File: src/rtl/i2s_rx_pkg.sv
// Shared audio definitions for the I2S receiver.
// Channel encoding matches the wclk level.
package i2s_rx_pkg;

  typedef enum logic {
    LEFT  = 1'b0,
    RIGHT = 1'b1
  } chan_e;

  localparam int SAMPLE_DEPTH_DEF = 16;
  localparam int FIFO_DEPTH_DEF   = 4;

endpackage

File: src/rtl/i2s_rx_if.sv
// Valid/ready stream carrying one stereo pair.
// Left word in the upper half of data.
interface i2s_rx_if #(
  parameter int W = 32
) ();

  logic [W-1:0] data;
  logic         valid;
  logic         ready;

  modport master (
    output data,
    output valid,
    input  ready
  );

  modport slave (
    input  data,
    input  valid,
    output ready
  );

endinterface

File: src/rtl/i2s_rx_sync_fifo.sv
// Stereo pair FIFO with a valid/ready read port.
// A push into a full FIFO is refused unless a pop happens that cycle.
module sync_fifo #(
  parameter int W     = 32,
  parameter int DEPTH = 4
) (
  input  logic         clk,
  input  logic         rst,
  input  logic         push,
  input  logic [W-1:0] wdata,
  output logic         drop,
  i2s_rx_if.master     q
);

  localparam int AW = $clog2(DEPTH);

  logic [W-1:0] mem [DEPTH];
  logic [AW:0]  wp;
  logic [AW:0]  rp;
  logic         empty;
  logic         full;
  logic         pop;
  logic         wr;

  assign empty = (wp == rp);
  assign full  = (wp[AW] != rp[AW])
              && (wp[AW-1:0] == rp[AW-1:0]);
  assign pop   = q.valid & q.ready;
  assign wr    = push & (~full | pop);
  assign drop  = push & full & ~pop;

  assign q.valid = ~empty;
  assign q.data  = empty ? '0 : mem[rp[AW-1:0]];

  always_ff @(posedge clk or posedge rst) begin
    if (rst) begin
      wp <= '0;
      rp <= '0;
    end else begin
      if (wr)  wp <= wp + 1'b1;
      if (pop) rp <= rp + 1'b1;
    end
  end

  always_ff @(posedge clk) begin
    if (wr) mem[wp[AW-1:0]] <= wdata;
  end

endmodule

File: src/rtl/i2s_rx.sv
// I2S receiver: oversampled bclk/wclk/din on mclk,
// assembles left/right words and buffers stereo pairs.
module i2s_rx
  import i2s_rx_pkg::*;
#(
  parameter int SAMPLE_DEPTH = SAMPLE_DEPTH_DEF,
  parameter int FIFO_DEPTH   = FIFO_DEPTH_DEF
) (
  input  logic                    mclk,
  input  logic                    reset,
  input  logic                    wclk,
  input  logic                    bclk,
  input  logic                    din,
  output logic [SAMPLE_DEPTH-1:0] out_l,
  output logic [SAMPLE_DEPTH-1:0] out_r,
  output logic                    out_valid,
  input  logic                    out_ready,
  output logic                    overflow,
  output logic                    locked
);

  localparam int SD = SAMPLE_DEPTH;
  localparam int CW = $clog2(SD + 2);
  localparam logic [CW-1:0] FULL = CW'(SD);

  logic [1:0]    wclk_s;
  logic [1:0]    bclk_s;
  logic [1:0]    din_s;
  logic          bclk_q;
  logic          ws_q;
  logic          ws_seen;
  logic [CW-1:0] cnt;
  logic [SD-2:0] sr;
  chan_e         ch;
  logic [SD-1:0] pend;
  logic          pend_v;
  logic          push;
  logic [2*SD-1:0] pair;
  logic          drop;

  logic          rise;
  logic          ws;
  logic          change;
  logic [CW-1:0] k;
  logic          capture;
  logic [SD-1:0] word;

  i2s_rx_if #(.W(2*SD)) q ();

  assign rise    = bclk_s[1] & ~bclk_q;
  assign ws      = wclk_s[1];
  assign change  = ws_seen & (ws != ws_q);
  assign k       = cnt + 1'b1;
  assign capture = rise & locked & (k == FULL);
  assign word    = {sr, din_s[1]};

  // The capture below uses ch before it is relatched, so a word
  // ending on a change rise goes to the half that just closed.
  always_ff @(posedge mclk or posedge reset) begin
    if (reset) begin
      wclk_s   <= '0;
      bclk_s   <= '0;
      din_s    <= '0;
      bclk_q   <= 1'b0;
      ws_q     <= 1'b0;
      ws_seen  <= 1'b0;
      cnt      <= '0;
      sr       <= '0;
      ch       <= LEFT;
      pend     <= '0;
      pend_v   <= 1'b0;
      push     <= 1'b0;
      pair     <= '0;
      locked   <= 1'b0;
      overflow <= 1'b0;
    end else begin
      wclk_s   <= {wclk_s[0], wclk};
      bclk_s   <= {bclk_s[0], bclk};
      din_s    <= {din_s[0], din};
      bclk_q   <= bclk_s[1];
      push     <= 1'b0;
      overflow <= drop;
      if (rise) begin
        sr      <= word[SD-2:0];
        ws_q    <= ws;
        ws_seen <= 1'b1;
        if (change) begin
          cnt    <= '0;
          ch     <= chan_e'(ws);
          locked <= 1'b1;
        end else if (cnt != FULL) begin
          cnt <= k;
        end
        if (capture) begin
          if (ch == LEFT) begin
            pend   <= word;
            pend_v <= 1'b1;
          end else if (pend_v) begin
            pair   <= {pend, word};
            push   <= 1'b1;
            pend_v <= 1'b0;
          end
        end
      end
    end
  end

  sync_fifo #(
    .W     (2*SD),
    .DEPTH (FIFO_DEPTH)
  ) u_fifo (
    .clk   (mclk),
    .rst   (reset),
    .push  (push),
    .wdata (pair),
    .drop  (drop),
    .q     (q)
  );

  assign q.ready   = out_ready;
  assign out_valid = q.valid;
  assign out_l     = q.data[2*SD-1:SD];
  assign out_r     = q.data[SD-1:0];

endmodule

File: config.mk
export PLATFORM = asap7
export DESIGN_NAME = i2s_rx
export DESIGN_NICKNAME = d
export VERILOG_FILES = /design/src/rtl/i2s_rx_pkg.sv /design/src/rtl/i2s_rx_if.sv /design/src/rtl/i2s_rx_sync_fifo.sv /design/src/rtl/i2s_rx.sv
export SDC_FILE = /design/constraint.sdc
export NUM_CORES = 1
export LEC_CHECK = 0
export BUFFER_PORTS_ARGS = -buffer_cell BUFx2_ASAP7_75t_R
export CAP_MARGIN = 25
export CORE_ASPECT_RATIO = 2
export CORE_MARGIN = 1.5
export CORE_UTILIZATION = 62
export CORNER = BC
export CTS_CLUSTER_DIAMETER = 30
export DETAILED_ROUTE_END_ITERATION = 10
export PLACE_DENSITY = 0.82
export SETUP_SLACK_MARGIN = 40.0
export SLEW_MARGIN = 10
export SYNTH_ARGS = -nofsm -noshare
export SYNTH_HDL_FRONTEND = slang
export SYNTH_HIERARCHICAL = 1
export SYNTH_MINIMUM_KEEP_SIZE = 0
export SYNTH_SLANG_ARGS = --single-unit
export TNS_END_PERCENT = 100
File: constraint.sdc
# times in ps, capacitances in fF
create_clock -name mclk -period 220 [get_ports mclk]
set_input_delay 11 -clock mclk [delete_from_list [all_inputs] [get_ports mclk]]
set_output_delay 11 -clock mclk [all_outputs]
set_load 1 [all_outputs]
==> reports/qor.log, run 1 <==
qor: critical_path.slowest_stage DFFASRHQNx1_ASAP7_75t_R
qor: drt.detailroute.via_count 10,733
qor: global_route.grt_first_pass_wirelength 5310 um
qor: placed_design.io_buffer_count 40
qor: critical_path.critical_path_class flop to output pin
qor: timing.max_slew.worst_pin.slew 82.6 ps
qor: power.leakagePower 130 nW
qor: cells_and_area.final_core_utilization 76.7%
qor: placed_design.preCtsSetupSlack 12.5 ps
qor: cells_and_area.drive_above_1_share 39.3%
qor: power.ir_drop 18,800 uV
qor: clock_tree.root_buffer BUFx8_ASAP7_75t_R
qor: critical_path.cp.buffers_inverters 3
qor: timing.setup_ws -35.7 ps
qor: clock_tree.cts_tree done
qor: critical_path.worst_ep_required_time 209 ps
qor: outcome.outcome finished with violations
qor: floorplan.die_w 13.9 um
qor: placed_design.final_hpwl_from_detailed_placement 1920 um
qor: timing.hold_ws 7.53 ps
qor: timing.fin_crit_sh 116%
qor: timing.fin_skew 7.29 ps
qor: clock_tree.worstSkewPairLatency 61 ps
qor: timing.rsz0062_at_grt yes
qor: critical_path.critical_path.top_delay_family flip-flops
qor: drt.initial_drc_count 251
qor: yosys.syn-instance-count 1,062
qor: timing.max_freq 3910 MHz
qor: cells_and_area.fin_area 180 um2
qor: drt.initial_drt_pass_iterations 5
qor: floorplan.initial_core_util 62.9%
qor: cells_and_area.finish.net_count 1,280
qor: yosys.synth_top_cell_by_area DFFHQNx1_ASAP7_75t_R
qor: cells_and_area.area_growth 22.0%
qor: timing.timing.final.hold_violations 0
qor: clock_tree.clk_pin_slew 17 ps
qor: critical_path.setup.reg_to_reg.worst_slack -23 ps
qor: timing.worst_slew_margin_rel 74.2%
qor: floorplan.io_pins 41
qor: drt.drt-wirelength-per-cell 2.52 um
qor: yosys.synth_area 147 um2
qor: drt.m3_length 2130 um
qor: yosys.synth_sequential_area_ratio 47.9%
qor: floorplan.floorplan.core_area 234 um2
qor: cells_and_area.n_fill_cell 1,010
qor: flow_run.timing.max_cap.violations 0
qor: floorplan.die-area 345 um2
qor: cells_and_area.most-common-layout-cells INVx1_ASAP7_75t_R, DFFHQNx1_ASAP7_75t_R, AOI21x1_ASAP7_75t_R, OA21x2_ASAP7_75t_R
qor: yosys.ys.warnings.count 33
qor: clock_tree.maximum_level_of_the_cts_h_tree 1
qor: global_route.gr-usage-all-layers 12.0%
qor: clock_tree.cts.sinks 216
qor: outcome.failed_checks setup timing
qor: timing.timing_max_transition_violations_final 0
qor: power.power_density 25,000 nW/um2
qor: cells_and_area.final_cell_count_no_fill 1,438
qor: critical_path.crit_path_max_fanout 13
qor: critical_path.cp_cell_sequence BUFx3 > XOR2x2 > OR3x2 > BUFx12f > OA21x2 > BUFx3
qor: timing.setup_tns -1926 ps
qor: timing.setup_viol 121
qor: floorplan.fp-row-count 80
qor: placed_design.placedCellCount 1,308
qor: yosys.cell_types_with_the_largest_area_share_after_synthesis DFFHQNx1_ASAP7_75t_R, DFFASRHQNx1_ASAP7_75t_R, AOI21x1_ASAP7_75t_R, OA21x2_ASAP7_75t_R, OA211x2_ASAP7_75t_R
qor: yosys.netlist.area_leader.share 25.3%
qor: placed_design.routabilityCongestion 0.554
qor: drt.total_routed_wirelength 3620 um
qor: global_route.globalRoute.totalOverflow 0
qor: drt.drt_drc_violations_left 0
qor: drt.wirelength_m2 1040 um
qor: cells_and_area.most_frequent_standard_cell_in_the_layout_excluding_fill_and_tap_cells INVx1_ASAP7_75t_R
qor: critical_path.critical_path.max_stage_delay 52 ps
qor: clock_tree.cts-buffers-inserted 11
qor: drt.antenna_left 0
qor: critical_path.cp-end-kind output pin
qor: placed_design.placed_area 156 um2
qor: critical_path.timing.critical_path.mode_cell BUFx3_ASAP7_75t_R
qor: global_route.grt_max_degree 36
qor: yosys.synth-seq-cells 216
qor: clock_tree.cts_max_path_buffers 3
qor: yosys.synthDistinctLibCells 34
qor: drt.detailroute.wirelength.m4 311 um
qor: drt.via_per_inst 7.46
qor: min_path.hold_path.class input pin to flop
qor: critical_path.worst_ep_arrival 245 ps
qor: global_route.number_of_global_route_vias_before_repair 9,653
qor: power.design_power_total 4.50 mW
qor: cells_and_area.diodes 0
qor: critical_path.cp-start-kind flop
qor: floorplan.die_h 24.8 um
qor: yosys.synth.avg_cell_area 0.139 um2
qor: timing.period_needed 256 ps
state kept, by name, summed over array words and instances, names as in the netlist:
name	cells
overflow	1
pend	16
pend_v	1
push	1
ws_seen	1
wclk_s	2
din_s	2
locked	1
ch	1
sr	15
ws_q	1
u_fifo/rp	3
bclk_q	1
u_fifo/wp	3
bclk_s	2
u_fifo/mem	128
pair	32
cnt	5
where the power goes:
group	total, mW	switching, mW	internal (mW)
combinational	2.13	0.900	1.22
sequential	1.41	0.0711	1.34
clock	0.968	0.506	0.462
cell type report:
class	instances	area [um2]	share of cell area, %
multi-input combinational	611	64.2	35.7
timing repair buffer	196	25.8	14.4
clock buffer	14	3.57	1.99
sequential	216	70.7	39.3
tap	160	4.67	2.59
tie	88	3.85	2.14
inverter	150	6.60	3.67
clock inverter	3	0.481	0.267
synth_stat cells, drive strengths merged:
master / n
OA211: 65
AOI21: 100
OR3: 36
OA21: 99
AND4: 4
AND3: 85
DFFASRHQN: 88
NOR2: 8
AO32: 1
AO21: 101
TIEHI: 2
OR4: 2
OR5: 2
NAND2: 69
AND2: 20
DFFHQN: 128
XOR2: 3
AO22: 1
OR2: 4
INV: 150
XNOR2: 8
BUF: 86
worst paths after layout:
check | start | endpoint | depth (start not counted)
worst max-delay path | u_fifo/rp[1] | out_r[12] | 6
worst min register to register | bclk_s[0] | bclk_s[1] | 1
worst min-delay path | out_ready | u_fifo/rp[0] | 6
min in group asynchronous | reset | u_fifo/wp[2] | 7
max in group asynchronous | reset | sr[7] | 7
worst max register to register | u_fifo/rp[0] | u_fifo/mem[3][27] | 11
layer usage:
| layer | up-vias | part of all wire (%) | track usage (%) |
|---|---|---|---|
| M1 | 3861 | - | - |
| M2 | 5919 | 29 | 22.7 |
| M3 | 837 | 59 | 30.6 |
| M4 | 112 | 8.6 | 1.29 |
| M5 | 2 | 3.6 | 2.43 |
| M6 | 2 | 0 | 0 |
| M7 | - | 0.028 | 0 |
repair_timing:
item                                   4_1_cts  5_1_grt
hold buffers                                23        0
pin swaps                                   84       26
endpoints found under the hold margin       33        0
cloned                                      34        7
setup endpoints to repair                  217      232
gates resized for setup                    177       45
setup buffers                               39       10
worst register-to-register path, stage delays in order (launching register included):
cell and delay [ps]:
DFFASRHQNx1_ASAP7_75t_R 46, BUFx3_ASAP7_75t_R 20, BUFx12f_ASAP7_75t_R 14, BUFx12f_ASAP7_75t_R 14, BUFx12f_ASAP7_75t_R 15, XNOR2x2_ASAP7_75t_R 22
AND4x2_ASAP7_75t_R 33, BUFx3_ASAP7_75t_R 17, BUFx6f_ASAP7_75t_R 12, BUFx6f_ASAP7_75t_R 14, OR3x1_ASAP7_75t_R 12, OA21x2_ASAP7_75t_R 16
cell families (layout without fill, tap and decap cells):
family / count (synthesis) / in the layout / share of synthesized area (%)
buffers and inverters: 236 / 363 / 10.2
DFF: 216 / 216 / 47.9
and+or+nand+nor: 230 / 233 / 14.0
xor gates and xnor gates: 11 / 11 / 1.21
other: 2 / 88 / 0.0593
AOI/OAI and AO/OA: 367 / 367 / 26.6
Power figures use the tool's default switching activity.
==> run 2: changes to the inputs <==
--- a/config.mk
+++ b/config.mk
@@ -5,15 +5,17 @@
 export SDC_FILE = /design/constraint.sdc
 export NUM_CORES = 1
 export LEC_CHECK = 0
+export ABC_CLOCK_PERIOD_IN_PS = 220
 export BUFFER_PORTS_ARGS = -buffer_cell BUFx2_ASAP7_75t_R
 export CAP_MARGIN = 25
 export CORE_ASPECT_RATIO = 2
 export CORE_MARGIN = 1.5
-export CORE_UTILIZATION = 62
+export CORE_UTILIZATION = 64
 export CORNER = BC
+export CTS_BUF_LIST = BUFx4_ASAP7_75t_R BUFx8_ASAP7_75t_R
 export CTS_CLUSTER_DIAMETER = 30
 export DETAILED_ROUTE_END_ITERATION = 10
-export PLACE_DENSITY = 0.82
+export PLACE_DENSITY = 0.84
 export SETUP_SLACK_MARGIN = 40.0
 export SLEW_MARGIN = 10
 export SYNTH_ARGS = -nofsm -noshare
==> run 2 against run 1 <==
  * Routed wire length up 1.6%
  * Clock-buffer cell count up 15
  * Design area down 0.71%
  * Critical path depth unchanged
  * Power up 0.95%
  * Global-route usage up 0.24 points
  * Sequential share of layout area up 0.28 points
  * Utilization up 1.6 points
  * The run still ends with setup timing unresolved
  * Combinational power down 4%
  * Setup slack worse by 10 ps
  * Clock skew down 2.6 ps
==> reports/qor.log, run 2 (synthesis results as in run 1) <==
qor: outcome.outcome finished with violations
qor: outcome.failed_checks setup timing
qor: critical_path.worst_ep_required_time 209 ps
qor: drt.detailroute.via_count 10,871
qor: cells_and_area.final_cell_count_no_fill 1,445
qor: critical_path.crit_path_max_fanout 48
qor: global_route.grt_first_pass_wirelength 5260 um
qor: timing.period_needed 266 ps
qor: cells_and_area.most-common-layout-cells INVx1_ASAP7_75t_R, DFFHQNx1_ASAP7_75t_R, AOI21x1_ASAP7_75t_R, OA21x2_ASAP7_75t_R
qor: timing.setup_tns -1242 ps
qor: timing.worst_slew_margin_rel 60.5%
qor: floorplan.die_w 13.7 um
qor: cells_and_area.area_growth 21.1%
qor: drt.total_routed_wirelength 3680 um
qor: placed_design.io_buffer_count 40
qor: timing.fin_crit_sh 121%
qor: timing.rsz0062_at_grt yes
qor: floorplan.initial_core_util 64.7%
qor: timing.max_slew.worst_pin.slew 127 ps
qor: floorplan.die_h 24.5 um
qor: critical_path.reg_to_reg_endpoint u_fifo/wp[2]
qor: min_path.hold_path.class input pin to asynchronous set/reset pin
qor: drt.drt_drc_violations_left 0
qor: cells_and_area.finish.net_count 1,277
qor: power.switching_share 32.6%
qor: cells_and_area.diodes 0
qor: drt.antenna_left 0
qor: drt.via_per_inst 7.52
qor: clock_tree.cts_tree done
qor: cells_and_area.final_core_utilization 78.3%
qor: power.pwr-share-seq 31.1%
qor: drt.drt-wirelength-per-cell 2.55 um
qor: critical_path.r2r_cells 8
qor: critical_path.cp-end-kind output pin
qor: clock_tree.worstSkewPairLatency 62 ps
qor: power.leakagePower 126 nW
qor: placed_design.preCtsSetupSlack 10.5 ps
qor: drt.initial_drc_count 253
qor: critical_path.worst_ep_arrival 255 ps
qor: timing.timing_max_transition_violations_final 0
qor: drt.initial_drt_pass_iterations 4
qor: clock_tree.clk_pin_slew 13 ps
qor: floorplan.fp-row-count 79
qor: timing.setup_ws -45.9 ps
qor: power.power_density 25,400 nW/um2
qor: cells_and_area.drive_above_1_share 38.9%
qor: floorplan.die-area 336 um2
qor: power.pwr-share-comb 45.1%
qor: cells_and_area.largest_register_ffs 128
qor: clock_tree.cts-buffers-inserted 22
qor: clock_tree.maximum_level_of_the_cts_h_tree 1
qor: timing.fin_skew 4.67 ps
qor: global_route.number_of_global_route_vias_before_repair 9,868
qor: flow_run.timing.max_cap.violations 0
qor: floorplan.io_pins 41
qor: global_route.globalRoute.totalOverflow 0
qor: power.ir_drop 14,200 uV
qor: clock_tree.cts.sinks 216
qor: critical_path.setup.reg_to_reg.worst_slack -11 ps
qor: cells_and_area.most_frequent_standard_cell_in_the_layout_excluding_fill_and_tap_cells INVx1_ASAP7_75t_R
qor: global_route.grt_max_degree 57
qor: critical_path.source_of_the_worst_register_to_register_timing_path u_fifo/rp[1]
qor: clock_tree.root_buffer BUFx8_ASAP7_75t_R
qor: placed_design.placedCellCount 1,301
qor: critical_path.critical_path_class flop to output pin
qor: timing.max_freq 3760 MHz
qor: placed_design.routabilityCongestion 0.572
qor: critical_path.cp-start-kind flop
qor: global_route.gr-usage-all-layers 12.2%
qor: power.pwr-share-clk 23.8%
qor: critical_path.startpoint u_fifo/rp[1]
qor: timing.timing.final.hold_violations 0
qor: placed_design.final_hpwl_from_detailed_placement 1880 um
qor: timing.setup_viol 66
qor: power.internal-power 3.06 mW
qor: power.switching_pwr 1.48 mW
qor: floorplan.floorplan.core_area 228 um2
qor: clock_tree.cts_max_path_buffers 3
-- run 2: cell types whose count changed in the layout (fill, tap and decap cells not counted), sizes merged --
cell and delta:
CKINVDC -1, INV +9, BUF +1
-- run 2: per-layer routing --
layer / vias up / wire [um] / global-route usage, %
M5: 4 / 185 / 4.27
M1: 3868 / - / -
M2: 5973 / 1010 / 22.0
M6: 2 / 1 / 0
M3: 862 / 2140 / 30.9
M7: - / 6 / 0
M4: 162 / 338 / 1.42
-- run 2: how the worst max path moves through the flow --
stage | endpoint | slack, ps | depth (start not counted)
2_1_floorplan | u_fifo/mem[1][10] | 31 | 8
3_3_place_gp | out_l[13] | 14 | 6
3_5_place_dp | out_l[13] | 11 | 6
4_1_cts | out_l[13] | -24 | 6
5_1_grt | out_l[3] | -43 | 6
6_report | out_l[3] | -46 | 6
-- run 2: power by group through the flow --
stage               clock network [mW]  registers [mW]  logic (mW)
CTS                               1.07            1.41        1.84
detailed placement                   0            1.45        1.40
floorplan                            0            1.44        1.12
finish                            1.08            1.41        2.05
global placement                     0            1.45        1.39
global route                      1.12            1.41        2.10
-- run 2: layout make-up --
| cell class | count | area, um2 |
|---|---|---|
| clock buffer | 29 | 4.71 |
| clock inverter | 11 | 0.583 |
| fill | 905 | 49.4 |
| inverter | 150 | 6.68 |
| multi-input combinational | 611 | 63.9 |
| sequential | 216 | 70.7 |
| tap | 158 | 4.61 |
| tie | 88 | 3.85 |
| timing repair buffer | 182 | 23.6 |
-- run 2: worst max-delay path: stages (launching register included) --
cell                     delay (ps)
DFFASRHQNx1_ASAP7_75t_R          48
BUFx6f_ASAP7_75t_R               21
BUFx10_ASAP7_75t_R               24
NAND2x1_ASAP7_75t_R              23
OA211x2_ASAP7_75t_R              24
OA21x2_ASAP7_75t_R               17
BUFx3_ASAP7_75t_R                12
-- run 2: stage by stage --
| stage | hold slack (ps) | power, mW | cell area, um2 |
|---|---|---|---|
| floorplan | 1.03 | 2.56 | 152 |
| global placement | 12.0 | 2.84 | 155 |
| detailed placement | 12.1 | 2.85 | 155 |
| CTS | 3.53 | 4.33 | 176 |
| global route | 5.67 | 4.63 | 179 |
| finish | 5.73 | 4.55 | 179 |
-- run 2: what timing repair did --
action / in CTS / in global routing
gates cloned: 36 / 9
endpoints found under the setup margin: 215 / 218
endpoints found under the hold margin: 94 / 0
pin swaps: 53 / 17
hold buffers: 23 / 0
setup buffers: 34 / 2
gates resized for setup: 175 / 48
==> run 3: changes to the inputs <==
--- a/config.mk
+++ b/config.mk
@@ -5,17 +5,17 @@
 export SDC_FILE = /design/constraint.sdc
 export NUM_CORES = 1
 export LEC_CHECK = 0
-export ABC_CLOCK_PERIOD_IN_PS = 220
+export ABC_CLOCK_PERIOD_IN_PS = 280
 export BUFFER_PORTS_ARGS = -buffer_cell BUFx2_ASAP7_75t_R
 export CAP_MARGIN = 25
 export CORE_ASPECT_RATIO = 2
 export CORE_MARGIN = 1.5
-export CORE_UTILIZATION = 64
+export CORE_UTILIZATION = 50
 export CORNER = BC
 export CTS_BUF_LIST = BUFx4_ASAP7_75t_R BUFx8_ASAP7_75t_R
 export CTS_CLUSTER_DIAMETER = 30
 export DETAILED_ROUTE_END_ITERATION = 10
-export PLACE_DENSITY = 0.84
+export PLACE_DENSITY = 0.69
 export SETUP_SLACK_MARGIN = 40.0
 export SLEW_MARGIN = 10
 export SYNTH_ARGS = -nofsm -noshare
==> constraint.sdc (replaced) <==
# times in ps, capacitances in fF
create_clock -name mclk -period 280 [get_ports mclk]
set_input_delay 14 -clock mclk [delete_from_list [all_inputs] [get_ports mclk]]
set_output_delay 14 -clock mclk [all_outputs]
set_load 1 [all_outputs]
==> run 3 against run 2 <==
  * The run now ends clean
  * Final cell count down 3.7%
  * Power down 29%
  * Design area down 8.3%
  * Critical path depth unchanged
  * Clock skew down 0.92 ps
  * Clock-buffer cell count up 3
  * Sequential cell count unchanged
  * Sequential power down 21%
  * Clock power down 19%
  * Via count down 12%
  * Critical endpoint is now out_r[9]
==> reports/qor.log, run 3 (synthesis results as in run 1) <==
qor: drt.initial_drt_pass_iterations 4
qor: timing.worst_slew_margin_rel 60.5%
qor: drt.antenna_left 0
qor: cells_and_area.most-common-layout-cells INVx1_ASAP7_75t_R, DFFHQNx1_ASAP7_75t_R, AOI21x1_ASAP7_75t_R, OA21x2_ASAP7_75t_R
qor: clock_tree.cts_tree done
qor: global_route.globalRoute.totalOverflow 0
qor: critical_path.worst_ep_arrival 236 ps
qor: drt.wirelength_m2 1030 um
qor: floorplan.fp-row-count 89
qor: timing.max_freq 4000 MHz
qor: placed_design.io_buffer_count 40
qor: cells_and_area.fin_area 164 um2
qor: power.power_density 19,800 nW/um2
qor: timing.setup_viol 0
qor: floorplan.io_pins 41
qor: critical_path.r2r_cells 6
qor: timing.timing.final.hold_violations 0
qor: drt.via_per_inst 6.86
qor: cells_and_area.largest_register_ffs 128
qor: outcome.outcome finished clean
qor: timing.fin_crit_sh 89.3%
qor: critical_path.crit_path_max_fanout 14
qor: placed_design.placed_area 154 um2
qor: clock_tree.root_buffer BUFx8_ASAP7_75t_R
qor: global_route.number_of_global_route_vias_before_repair 8,934
qor: floorplan.die-area 413 um2
qor: cells_and_area.diodes 0
qor: global_route.grt_max_degree 40
qor: timing.max_slew.worst_pin.slew 127 ps
qor: cells_and_area.layout.area.seq 70.7 um2
qor: clock_tree.cts-buffers-inserted 23
qor: critical_path.slowest_stage DFFASRHQNx1_ASAP7_75t_R
qor: placed_design.final_hpwl_from_detailed_placement 1870 um
qor: critical_path.cp_cell_sequence BUFx3 > XOR2x2 > OR3x2 > BUFx12f > OA21x2 > BUFx2
qor: cells_and_area.n_fill_cell 1,539
qor: cells_and_area.area_growth 11.2%
qor: critical_path.cp-end-kind output pin
qor: critical_path.cp-start-kind flop
qor: critical_path.reg_to_reg_endpoint u_fifo/mem[0][13]
qor: critical_path.critical_path_class flop to output pin
qor: drt.initial_drc_count 242
qor: floorplan.initial_core_util 50.7%
qor: timing.setup_tns 0 ps
qor: timing.period_needed 250 ps
qor: drt.drt-wirelength-per-cell 2.16 um
qor: flow_run.timing.max_cap.violations 0
qor: clock_tree.cts_max_path_buffers 3
qor: critical_path.setup.reg_to_reg.worst_slack 44 ps
qor: drt.total_routed_wirelength 3000 um
qor: timing.timing_max_transition_violations_final 0
qor: drt.m3_length 1730 um
qor: floorplan.floorplan.core_area 291 um2
qor: timing.rsz0062_at_grt yes
qor: placed_design.routabilityCongestion 0.524
qor: cells_and_area.finish.net_count 1,204
qor: power.leakagePower 99.9 nW
qor: global_route.grt_first_pass_wirelength 4670 um
qor: clock_tree.clk_pin_slew 13 ps
qor: critical_path.startpoint u_fifo/rp[1]
qor: floorplan.die_w 15.1 um
qor: global_route.gr-usage-all-layers 8.71%
qor: power.ir_drop 6620 uV
qor: critical_path.source_of_the_worst_register_to_register_timing_path u_fifo/wp[2]
qor: timing.fin_skew 3.75 ps
qor: clock_tree.worstSkewPairLatency 61 ps
qor: cells_and_area.final_core_utilization 56.4%
qor: cells_and_area.drive_above_1_share 34.0%
qor: min_path.hold_path.class input pin to asynchronous set/reset pin
qor: drt.detailroute.via_count 9,543
qor: critical_path.critical_path.max_stage_delay 49 ps
qor: drt.detailroute.wirelength.m4 195 um
qor: floorplan.die_h 27.3 um
qor: critical_path.worst_ep_required_time 266 ps
qor: drt.drt_drc_violations_left 0
qor: clock_tree.cts.sinks 216
qor: clock_tree.maximum_level_of_the_cts_h_tree 1
qor: critical_path.crit_path_end out_r[9]
qor: cells_and_area.multiInputGateArea 61.7 um2
qor: cells_and_area.most_frequent_standard_cell_in_the_layout_excluding_fill_and_tap_cells INVx1_ASAP7_75t_R
## run 3: area by class of cell
class                   count  area share [%]
clock buffers              32            3.10
clock inverters             9           0.311
inverters                 150            4.02
multi-input cells         608            37.6
flip-flops and latches    216            43.1
well taps                 178            3.17
tie cells                  88            2.35
repair buffers            111            6.29
## run 3: metrics by stage
step	setup slack [ps]	total power, mW	hold WS [ps]	std cells
floorplan	89.8	2.01	4.03	1148
global placement	50.2	2.23	15.1	1308
detailed placement	49.1	2.24	15.2	1308
CTS	26.6	3.21	0.361	1386
global route	21.9	3.34	1.22	1392
finish	29.9	3.24	2.13	1392
## run 3: repair_timing
action,4_1_cts,5_1_grt
pin swaps,2,8
cloned,3,4
hold endpoints to repair,46,0
endpoints found under the setup margin,33,48
gates resized for setup,19,10
setup buffers,12,2
hold buffers,22,0
## run 3: critical path: cells and delay by family (launching register included)
family / cells / cell delay [ps]
compound gates: 1 / 18
flops: 1 / 49
buf+inv: 3 / 51
simple gates: 1 / 32
xor+xnor: 1 / 19
## run 3: how the worst min path moves through the flow
| stage | start | to | depth (start not counted) |
|---|---|---|---|
| 2_1_floorplan | bclk | bclk_s[0] | 0 |
| 3_3_place_gp | wclk | wclk_s[0] | 1 |
| 3_5_place_dp | wclk | wclk_s[0] | 1 |
| 4_1_cts | reset | u_fifo/wp[2] | 6 |
| 5_1_grt | reset | u_fifo/rp[1] | 6 |
| 6_report | reset | u_fifo/wp[0] | 6 |
## run 3: layer usage
metal | global-route usage [%] | share of wire, %
M3 | 21.2 | 57
M5 | 1.49 | 1.6
M6 | 0 | 0
M2 | 17.6 | 34
M7 | 0 | 0
M4 | 1.25 | 6.5
## run 3: power by group
group	total (mW)	internal [mW]	switching [mW]
Sequential	1.11	1.06	0.0569
Clock	0.879	0.471	0.408
Combinational	1.25	0.663	0.585
